### src/rtl/hr_pkg.sv
// Shared definitions for the heart-rate arrhythmia datapath: session FSM
// states, final-analysis verdict codes and default session constants.
package hr_pkg;

    typedef enum logic [2:0] {
        ST_IDLE       = 3'd0,
        ST_ARM        = 3'd1,
        ST_WAIT_FIRST = 3'd2,
        ST_MEASURE    = 3'd3,
        ST_ANALYZE    = 3'd4,
        ST_DONE       = 3'd5,
        ST_ERROR      = 3'd6
    } hr_state_t;

    localparam logic [1:0] HR_NORMAL = 2'b00;
    localparam logic [1:0] HR_BRADY  = 2'b01;
    localparam logic [1:0] HR_TACHY  = 2'b10;
    localparam logic [1:0] HR_IRREG  = 2'b11;

    localparam int HR_N_BEATS    = 16;
    localparam int HR_TIMEOUT_MS = 3000;
    localparam int HR_TMO_W      = 12;
    localparam int HR_BEAT_W     = 8;

endpackage

### src/rtl/hr_timeout_counter.sv
// Millisecond inactivity counter. Counts tick_i strobes since the last clear
// and flags expire_o on the tick that would make the count reach LIMIT.
// A clear in the same cycle as that tick wins, so no expiry is reported.
module hr_timeout_counter #(
    parameter int LIMIT = 3000,
    parameter int CNT_W = 12
) (
    input  logic clk,
    input  logic rst,
    input  logic clr_i,
    input  logic tick_i,
    output logic expire_o
);

    localparam logic [CNT_W-1:0] LAST = CNT_W'(LIMIT - 1);

    logic [CNT_W-1:0] cnt_q;
    logic [CNT_W-1:0] cnt_d;

    // Next count: clear dominates, otherwise count ticks and park at LAST.
    always_comb begin
        cnt_d = cnt_q;
        if (clr_i) begin
            cnt_d = '0;
        end else if (tick_i && (cnt_q != LAST)) begin
            cnt_d = cnt_q + 1'b1;
        end
    end

    assign expire_o = tick_i && !clr_i && (cnt_q == LAST);

    // Count register.
    always_ff @(posedge clk or posedge rst) begin
        if (rst) begin
            cnt_q <= '0;
        end else begin
            cnt_q <= cnt_d;
        end
    end

endmodule

### src/rtl/hr_session_sequencer.sv
// Session controller for the heart-rate arrhythmia datapath. Arms the
// interval detector, counts N_BEATS measured intervals, hands off to the
// final analysis block, latches its verdict, and reports asystole / abort.
module hr_session_sequencer
    import hr_pkg::*;
#(
    parameter int N_BEATS    = HR_N_BEATS,
    parameter int TIMEOUT_MS = HR_TIMEOUT_MS,
    parameter int TMO_W      = HR_TMO_W,
    parameter int BEAT_W     = HR_BEAT_W
) (
    input  logic              clk,
    input  logic              rst,
    input  logic              start,
    input  logic              abort,
    input  logic              tick_ms,
    input  logic              beat_valid,
    input  logic              live_irreg,
    input  logic              final_done,
    input  logic [1:0]        final_code,
    output logic              div_en,
    output logic              intv_clr,
    output logic              intv_en,
    output logic              live_en,
    output logic              final_start,
    output logic              busy,
    output logic              done,
    output logic              err_asystole,
    output logic [1:0]        result,
    output logic [BEAT_W-1:0] beat_cnt,
    output logic [BEAT_W-1:0] irreg_cnt
);

    localparam logic [BEAT_W-1:0] N_LAST = BEAT_W'(N_BEATS);

    hr_state_t         state_q, state_d;
    logic [BEAT_W-1:0] beat_cnt_q, beat_cnt_d;
    logic [BEAT_W-1:0] irreg_cnt_q, irreg_cnt_d;
    logic [BEAT_W-1:0] beat_inc;
    logic [1:0]        result_q, result_d;
    logic              done_q, done_d;
    logic              err_q, err_d;

    logic div_en_q, intv_clr_q, intv_en_q, live_en_q, final_start_q, busy_q;
    logic div_en_d, intv_clr_d, intv_en_d, live_en_d, final_start_d, busy_d;

    logic tmo_clr, tmo_tick, tmo_expire;

    // The reference beat restarts the window just like a counted beat, and
    // arming clears it so WAIT_FIRST starts from zero.
    assign tmo_clr  = beat_valid || (state_q == ST_ARM);
    assign tmo_tick = tick_ms && ((state_q == ST_WAIT_FIRST) || (state_q == ST_MEASURE));

    hr_timeout_counter #(
        .LIMIT (TIMEOUT_MS),
        .CNT_W (TMO_W)
    ) u_tmo (
        .clk      (clk),
        .rst      (rst),
        .clr_i    (tmo_clr),
        .tick_i   (tmo_tick),
        .expire_o (tmo_expire)
    );

    assign beat_inc = beat_cnt_q + 1'b1;

    // Next-state and session bookkeeping; abort overrides every other event.
    always_comb begin
        state_d     = state_q;
        beat_cnt_d  = beat_cnt_q;
        irreg_cnt_d = irreg_cnt_q;
        result_d    = result_q;
        done_d      = done_q;
        err_d       = err_q;

        if (abort && (state_q != ST_IDLE)) begin
            state_d     = ST_IDLE;
            beat_cnt_d  = '0;
            irreg_cnt_d = '0;
            result_d    = '0;
            done_d      = 1'b0;
            err_d       = 1'b0;
        end else begin
            unique case (state_q)
                ST_IDLE, ST_DONE, ST_ERROR: begin
                    if (start) begin
                        state_d     = ST_ARM;
                        beat_cnt_d  = '0;
                        irreg_cnt_d = '0;
                        result_d    = '0;
                        done_d      = 1'b0;
                        err_d       = 1'b0;
                    end
                end
                ST_ARM: begin
                    state_d = ST_WAIT_FIRST;
                end
                ST_WAIT_FIRST: begin
                    if (beat_valid) begin
                        state_d = ST_MEASURE;
                    end else if (tmo_expire) begin
                        state_d = ST_ERROR;
                        err_d   = 1'b1;
                    end
                end
                ST_MEASURE: begin
                    if (beat_valid) begin
                        beat_cnt_d = beat_inc;
                        if (live_irreg && (irreg_cnt_q != '1)) begin
                            irreg_cnt_d = irreg_cnt_q + 1'b1;
                        end
                        if (beat_inc == N_LAST) begin
                            state_d = ST_ANALYZE;
                        end
                    end else if (tmo_expire) begin
                        state_d = ST_ERROR;
                        err_d   = 1'b1;
                    end
                end
                ST_ANALYZE: begin
                    if (final_done) begin
                        state_d  = ST_DONE;
                        result_d = final_code;
                        done_d   = 1'b1;
                    end
                end
                default: begin
                    state_d = ST_IDLE;
                end
            endcase
        end
    end

    // Output decode from the next state so every output leaves a flop.
    always_comb begin
        div_en_d      = (state_d == ST_WAIT_FIRST) || (state_d == ST_MEASURE) ||
                        (state_d == ST_ANALYZE);
        intv_en_d     = div_en_d;
        busy_d        = div_en_d || (state_d == ST_ARM);
        live_en_d     = (state_d == ST_MEASURE);
        intv_clr_d    = (state_d == ST_ARM);
        final_start_d = (state_d == ST_ANALYZE) && (state_q != ST_ANALYZE);
    end

    // State, counters and registered outputs.
    always_ff @(posedge clk or posedge rst) begin
        if (rst) begin
            state_q       <= ST_IDLE;
            beat_cnt_q    <= '0;
            irreg_cnt_q   <= '0;
            result_q      <= '0;
            done_q        <= 1'b0;
            err_q         <= 1'b0;
            div_en_q      <= 1'b0;
            intv_clr_q    <= 1'b0;
            intv_en_q     <= 1'b0;
            live_en_q     <= 1'b0;
            final_start_q <= 1'b0;
            busy_q        <= 1'b0;
        end else begin
            state_q       <= state_d;
            beat_cnt_q    <= beat_cnt_d;
            irreg_cnt_q   <= irreg_cnt_d;
            result_q      <= result_d;
            done_q        <= done_d;
            err_q         <= err_d;
            div_en_q      <= div_en_d;
            intv_clr_q    <= intv_clr_d;
            intv_en_q     <= intv_en_d;
            live_en_q     <= live_en_d;
            final_start_q <= final_start_d;
            busy_q        <= busy_d;
        end
    end

    assign div_en       = div_en_q;
    assign intv_clr     = intv_clr_q;
    assign intv_en      = intv_en_q;
    assign live_en      = live_en_q;
    assign final_start  = final_start_q;
    assign busy         = busy_q;
    assign done         = done_q;
    assign err_asystole = err_q;
    assign result       = result_q;
    assign beat_cnt     = beat_cnt_q;
    assign irreg_cnt    = irreg_cnt_q;

endmodule

### config.mk
export PLATFORM = ihp-sg13g2
export DESIGN_NAME = hr_session_sequencer
export DESIGN_NICKNAME = d
export VERILOG_FILES = /design/src/rtl/hr_pkg.sv /design/src/rtl/hr_timeout_counter.sv /design/src/rtl/hr_session_sequencer.sv
export SDC_FILE = /design/constraint.sdc
export NUM_CORES = 1
export LEC_CHECK = 0
export BUFFER_PORTS_ARGS = -buffer_cell sg13g2_buf_2
export CAP_MARGIN = 40
export CORE_MARGIN = 17
export CORE_UTILIZATION = 43
export CTS_CLUSTER_SIZE = 7
export DETAILED_ROUTE_END_ITERATION = 12
export PLACE_DENSITY = 0.67
export SLEW_MARGIN = 10
export SYNTH_ARGS = -nofsm -noshare
export SYNTH_HDL_FRONTEND = slang
export SYNTH_SLANG_ARGS = --single-unit
### constraint.sdc
create_clock -name clk -period 1.6 [get_ports clk]
set_input_delay 0.16 -clock clk [delete_from_list [all_inputs] [get_ports clk]]
set_output_delay 0.16 -clock clk [all_outputs]
set_load 0.01 [all_outputs]
==> results of run 1 <==
routing by layer:
layer	wire [um]	vias to the layer above	GRT usage, %
Metal1	-	979	-
Metal3	3150	16	9.44
Metal2	3590	819	14.2
Metal4	72	0	0
Metal5	0	-	0
cell usage in the layout (no fill, tap or decap), types with 5 or more instances in the layout:
cell type	count
nand3_1	11
and3_1	6
buf_1	12
inv_1	13
o21ai_1	26
nor2_1	35
dfrbpq_1	40
xor2_1	12
buf_2	38
a21oi_1	11
buf_4	9
and2_1	5
nand2_1	19
nand4_1	12
xnor2_1	6
per-stage QoR:
stage,setup WS [ns],util (%)
after CTS,0.207,48.9
after global placement,0.275,47.4
after global routing,0.0594,48.9
after detailed placement,0.225,47.4
after floorplan,0.458,-
final,0.196,48.9
power groups by stage:
stage | logic, uW | registers (uW) | clock network [uW]
floorplan | 457 | 1540 | 0
global route | 636 | 1540 | 467
detailed placement | 567 | 1550 | 0
global placement | 562 | 1550 | 0
CTS | 570 | 1530 | 433
finish | 563 | 1530 | 420
cells by family (layout without fill, tap and decap cells):
group / Yosys count / count (layout)
AOI/OAI and AO/OA: 44 / 44
xor gates and xnor gates: 18 / 18
buffers and inverters: 24 / 73
DFF: 40 / 40
muxes: 3 / 3
and+or+nand+nor: 117 / 117
how the worst min path moves through the flow:
stage                               to  slack (ns)
after global routing      err_asystole        0.13
after floorplan           err_asystole        0.24
final                     err_asystole        0.14
after detailed placement  err_asystole        0.30
after CTS                 err_asystole        0.12
after global placement    err_asystole        0.30
area by class of cell:
| type | instances | share of cell area, % |
|---|---|---|
| clock buffers | 9 | 2.93 |
| inverters | 14 | 1.75 |
| multi-input cells | 182 | 41.6 |
| flip-flops and latches | 40 | 44.0 |
| repair buffers | 50 | 9.69 |
flip-flops by register name, summed over array words and instances (netlist names):
signal        flops
u_tmo.cnt_q      12
beat_cnt          8
irreg_cnt         8
state_q           3
result            2
busy              1
done              1
err_asystole      1
final_start       1
intv_clr          1
intv_en           1
live_en           1
==> metrics, run 1 <==
Root Driver buf_4; ys flop type dfrbpq_1; peak supply drop 7.60 mV; Mapped Cells 246; tapcell count 0; CP top delay family compound AO/OA/AOI/OAI gates; Post-synth top cells 40 x dfrbpq_1, 35 x nor2_1, 26 x o21ai_1; Final Skew 0.00429 ns; run status completed; Hold Fails Final Rpt 0; Layout area overhead 10.2%; die area 17100 um^2; height of the die 131 um; vias in the first global route 1852; ant diodes 0; XOR/XNOR share of the synthesized area 6.47%; drt total wl 6.81 mm; worst reg2reg path depth 7; max-fanout violation count 0; fin crit period 1.40 ns; placed cell count 286; nets 307; CP Cell Sequence buf_1, o21ai_1, o21ai_1, or3_1, a21oi_2, o21ai_1, o21ai_1; Startpoint Class flop; CP max stage delay 0.23 ns; HPWL after detailed placement 5.18 mm; Ports 36; Combinational Power Share 22.4%; Internal 1900 uW; most frequent cell after synthesis dfrbpq_1; grt ovf 0; Max-slew headroom 86.8%; TritonCTS clock tree built; CTS Buffer Depth 2; synth unique cells 37; simple-gate portion of the synthesized area 27.5%; Worst Path Max Fanout 8; placed inst area 4320 um^2; Data arrival, critical path 1.50 ns; Core Area 9120 um^2; Final Cell Area 4450 um^2; initial antenna violation count 0; # DRC 0; Slew @ Worst Pin 0.330 ns; top cells by area, synth dfrbpq_1 48%, nor2_1 6.3%, o21ai_1 5.8%; post-synth net total 256; most frequent CP cell o21ai_1; Max-Cap Viols 0; Tcrit/Tclk final 87.8%; Hold WS 0.136 ns; Yosys Warn Count 1; Crit Reg-Reg Startpoint state_q[1]; Multi-input gate area 1850 um^2; Clock Power Share 16.7%; worst skew pair latency 0.23 ns; Filler Cell Count 556; Reg power frac 60.9%; Post-DRT Antenna Nets 0; initial detailed-routing violation count 87; critical path depth 7; total design power 2520 uW; main combinational cell family by area after synthesis simple AND/OR/NAND/NOR gates; die width 131 um; capture point of the worst path irreg_cnt[1]; Final setup violation count 0; via count 1814; critical hold path startpoint abort; crit path buf inv count 1; vias per cell 6.15; largest net degree at the start of global routing 9; area leader, netlist dfrbpq_1; CP Capture Type flop; port bufs 35; Reg area 1960 um^2; Syn Area/Cell 16.4 um^2; Seq/Total Area, Yosys 48.5%; Fmax 712 MHz; worst min-delay path class primary input to flop; Worst Setup Path Type flop to flop; P_sw 619 uW; Num CTS Buffers 9; hold_buf cts 0; post-synthesis cell area 4040 um^2; row count 25; fraction of layout cells with a size suffix above 1 20.0%; r2r setup slk 0.20 ns; number of setup buffers added after CTS 0; max-slew violations 0; Yosys top cell area share 48.5%; Clk pin slew, worst setup/hold paths 0.04 ns; Worst Setup SP state_q[1]; P_leak 0.306 uW; first-pass GRT wire length 11.2 mm; RR Endpoint irreg_cnt[1]; RSZ-0062 raised after global routing false; gp weighted congestion 0.499; power density over the cells 565 nW/um^2; Avg WL per Cell 23.1 um; post-synthesis mux area share 1.35%; Synth Register Bits 40; htree depth 3; compound-gate portion of the synthesized area 10.6%; critical path's slowest cell dfrbpq_1; Req. time, crit path 1.70 ns; setup_tns 0 ns; total track usage 5.76%; switch share 24.6%; DRT Pass-1 Iters 4; non-filler cells, final 295; Initial Util 44.3%; Sink Count 40; hold depth 2; number of gates resized after CTS 0
(Power assumes the default switching activity.)
==> run 2, diff against run 1 <==
- PLACE_DENSITY: 0.67 -> 0.73
==> run 2 against run 1 <==
Power about the same. Largest power group unchanged. Global-route usage is 0.16 points lower. Final area increased by 0.41%. Register-to-register slack lost 0.05 ns.
==> metrics, run 2 (same netlist as run 1, synthesis figures left out) <==
total design power 2510 uW; TritonCTS clock tree built; tapcell count 0; P_leak 0.309 uW; vias per cell 6.16; Avg WL per Cell 22.9 um; total track usage 5.60%; Slew @ Worst Pin 0.323 ns; nets 310; Worst Setup Path Type flop to flop; number of setup buffers added after CTS 0; Fmax 689 MHz; max-slew violations 0; HPWL after detailed placement 5.33 mm; RSZ-0062 raised after global routing false; grt ovf 0; die area 17100 um^2; Final setup violation count 0; largest net degree at the start of global routing 9; hold_buf cts 0; peak supply drop 5.80 mV; gp weighted congestion 0.465; setup_tns 0 ns; Hold Fails Final Rpt 0; initial antenna violation count 0; Post-DRT Antenna Nets 0; Req. time, crit path 1.69 ns; Root Driver buf_4; vias in the first global route 1841; Worst Path Max Fanout 8; Clk pin slew, worst setup/hold paths 0.04 ns; Max-Cap Viols 0; die width 131 um; Startpoint Class flop; # DRC 0; Ports 36; max reg flops 12; fraction of layout cells with a size suffix above 1 19.1%; ant diodes 0; run status completed; most common cell after layout, fill and taps aside dfrbpq_1; CP Capture Type flop; Core Area 9120 um^2; drt total wl 6.82 mm; first-pass GRT wire length 10.8 mm; port bufs 35; Data arrival, critical path 1.54 ns; placed inst area 4340 um^2; number of gates resized after CTS 0; Sink Count 40; Layout area overhead 10.7%; worst skew pair latency 0.23 ns; Final Cell Area 4470 um^2; Initial Util 44.3%; most frequent cells in the layout 40 x dfrbpq_1, 36 x buf_2, 35 x nor2_1, 26 x o21ai_1, 19 x nand2_1; worst min-delay path class primary input to flop; height of the die 131 um; row count 25; htree depth 3; power density over the cells 562 nW/um^2; via count 1837; fin crit period 1.45 ns; Num CTS Buffers 9; Final Skew 0.00430 ns; Max-slew headroom 87.1%; Tcrit/Tclk final 90.7%; initial detailed-routing violation count 84; Biggest register u_tmo.cnt_q; max-fanout violation count 0; CTS Buffer Depth 2; DRT Pass-1 Iters 4
[run 2: final cells by class]
cell class,instances,area [um^2]
Inverter,14,78.0
Multi-Input combinational cell,182,1850
Timing Repair Buffer,53,450
Sequential cell,40,1960
Clock buffer,9,131
Fill cell,539,4640
[run 2: worst paths after layout]
check,from,endpoint,cells past startpoint,slack [ns]
worst max-delay path,state_q[1],beat_cnt[5],8,0.15
worst min-delay path,abort,err_asystole,2,0.14
worst max register to register,state_q[1],beat_cnt[5],8,0.15
worst min register to register,err_asystole,err_asystole,2,0.31
max in group asynchronous,rst,done,4,0.88
min in group asynchronous,rst,irreg_cnt[5],2,0.32
[run 2: layer usage]
layer	wire length, um	up-vias	global-route usage, %
Metal2	3680	831	14.6
Metal4	107	0	0
Metal5	0	-	0
Metal1	-	989	-
Metal3	3030	17	8.55
[run 2: stage by stage]
stage	util [%]	hold slack [ns]	cells	setup WS (ns)
global placement	47.6	0.309	289	0.249
CTS	49.1	0.141	298	0.163
detailed placement	47.6	0.306	289	0.176
floorplan	-	0.241	246	0.458
global route	49.1	0.136	298	0.0611
finish	49.1	0.143	298	0.149
[run 2: worst max-delay path, cell delays in order (launching register included)]
cell,delay [ns]
dfrbpq_1,0.26
nor2b_2,0.18
buf_1,0.18
or4_2,0.16
nand3_1,0.12
buf_1,0.17
a21oi_1,0.10
o21ai_1,0.08
o21ai_1,0.06
[run 2: where the power goes]
part	internal, uW	switching (uW)
clock	206	211
sequential	1480	48.8
combinational	211	355
==> run 3, diff against run 2 <==
- ABC_CLOCK_PERIOD_IN_PS: default -> 1600
- HOLD_SLACK_MARGIN: default -> 0.15
==> run 3 against run 2 <==
Via count is 0.22% higher. Wire length hardly changed. Clock power hardly changed. Final area is 0.37% higher. Critical path depth stayed put. Setup slack hardly changed. Count of clock-buffer cells in the layout stayed put. Non-clock buffer count is 1 higher. Sequential cell count stayed put. Sequential share of layout area is 0.16 points lower. Hold slack better by 0.028 ns. Core utilization is 0.18 points higher. Critical endpoint unchanged.
==> metrics, run 3 (same netlist as run 1, synthesis figures left out) <==
run status completed; setup_tns 0 ns; tapcell count 0; power density over the cells 560 nW/um^2; Clock Power Share 16.6%; P_sw 615 uW; Fmax 689 MHz; row count 25; Hold Fails Final Rpt 0; Biggest register u_tmo.cnt_q; max-fanout violation count 0; Core Area 9120 um^2; max-slew violations 0; grt ovf 0; first-pass GRT wire length 10.8 mm; Req. time, crit path 1.69 ns; TritonCTS clock tree built; number of gates resized after CTS 0; Sink Count 40; CP Capture Type flop; Num CTS Buffers 9; Hold WS 0.171 ns; Final Skew 0.00430 ns; Startpoint Class flop; Metal4 wire len 107 um; number of setup buffers added after CTS 0; switch share 24.5%; RSZ-0062 raised after global routing false; P_leak 0.308 uW; hold_buf cts 1; largest net degree at the start of global routing 9; Post-DRT Antenna Nets 0; # DRC 0; Max-slew headroom 87.1%; Avg WL per Cell 22.8 um; Data arrival, critical path 1.54 ns; Reg power frac 60.8%; Root Driver buf_4; Worst Path Max Fanout 8; Slew @ Worst Pin 0.323 ns; Final setup violation count 0; total design power 2520 uW; initial antenna violation count 0; most frequent cells in the layout 40 x dfrbpq_1, 36 x buf_2, 35 x nor2_1, 26 x o21ai_1, 19 x nand2_1; htree depth 3; gp weighted congestion 0.465; Ports 36; HPWL after detailed placement 5.33 mm; Metal2 WL 3.68 mm; ant diodes 0; Max-Cap Viols 0; Layout area overhead 11.1%; CTS Buffer Depth 2; vias in the first global route 1841; worst skew pair latency 0.23 ns; die width 131 um; port bufs 35; fin crit period 1.45 ns; fraction of layout cells with a size suffix above 1 19.1%; Tcrit/Tclk final 90.7%; height of the die 131 um; nets 311; max reg flops 12; most common cell after layout, fill and taps aside dfrbpq_1; via count 1841; total track usage 5.60%; Clk pin slew, worst setup/hold paths 0.04 ns; Internal 1900 uW; Worst Setup Path Type flop to flop; vias per cell 6.16; worst min-delay path class primary input to flop; Combinational Power Share 22.6%; die area 17100 um^2; Initial Util 44.3%; routed wl Metal3 3.03 mm; initial detailed-routing violation count 84; drt total wl 6.82 mm; DRT Pass-1 Iters 4; peak supply drop 5.81 mV
==> run 3: cell types whose count changed in the layout (fill, tap and decap cells not counted) <==
cell and change:
dlygate4sd3_1 +1
==> run 3: final timing paths <==
path | startpoint | end | cells after the start | slack, ns
worst max-delay path | state_q[1] | beat_cnt[5] | 8 | 0.15
worst min-delay path | tick_ms | err_asystole | 3 | 0.17
worst max register to register | state_q[1] | beat_cnt[5] | 8 | 0.15
worst min register to register | err_asystole | err_asystole | 2 | 0.31
max in group asynchronous | rst | done | 4 | 0.88
min in group asynchronous | rst | irreg_cnt[5] | 2 | 0.32
==> run 3: routing by layer <==
layer   vias to the layer above  GRT usage (%)  part of all wire [%]
Metal4                        0              0                   1.6
Metal1                      991              -                     -
Metal5                        -              0                     0
Metal2                      833           14.6                    54
Metal3                       17           8.55                    44
==> run 3: critical path, stage by stage, from the launching register on <==
cell and delay [ns]:
dfrbpq_1 0.26, nor2b_2 0.18, buf_1 0.18, or4_2 0.16, nand3_1 0.12, buf_1 0.17, a21oi_1 0.10, o21ai_1 0.08
o21ai_1 0.06
==> run 3: power groups by stage <==
| stage | sequential (uW) | clock, uW | combinational [uW] |
|---|---|---|---|
| 3_3_place_gp | 1540 | 0 | 562 |
| 4_1_cts | 1530 | 431 | 572 |
| 3_5_place_dp | 1550 | 0 | 567 |
| 5_1_grt | 1540 | 470 | 639 |
| 6_report | 1530 | 417 | 568 |
| 2_1_floorplan | 1540 | 0 | 457 |
==> run 3: through the flow <==
step | setup WS, ns | utilization, % | cell area (um^2) | instances
4_1_cts | 0.163 | 49.2 | 4490 | 299
3_5_place_dp | 0.176 | 47.6 | 4340 | 289
5_1_grt | 0.0611 | 49.2 | 4490 | 299
2_1_floorplan | 0.458 | - | 4040 | 246
6_report | 0.148 | 49.2 | 4490 | 299
3_3_place_gp | 0.249 | 47.6 | 4340 | 289
==> run 3: final cells by class <==
| class | count | area [um^2] |
|---|---|---|
| Clock buffer | 9 | 131 |
| Fill cell | 537 | 4630 |
| Inverter | 14 | 78.0 |
| Multi-Input combinational cell | 182 | 1850 |
| Sequential cell | 40 | 1960 |
| Timing Repair Buffer | 54 | 466 |
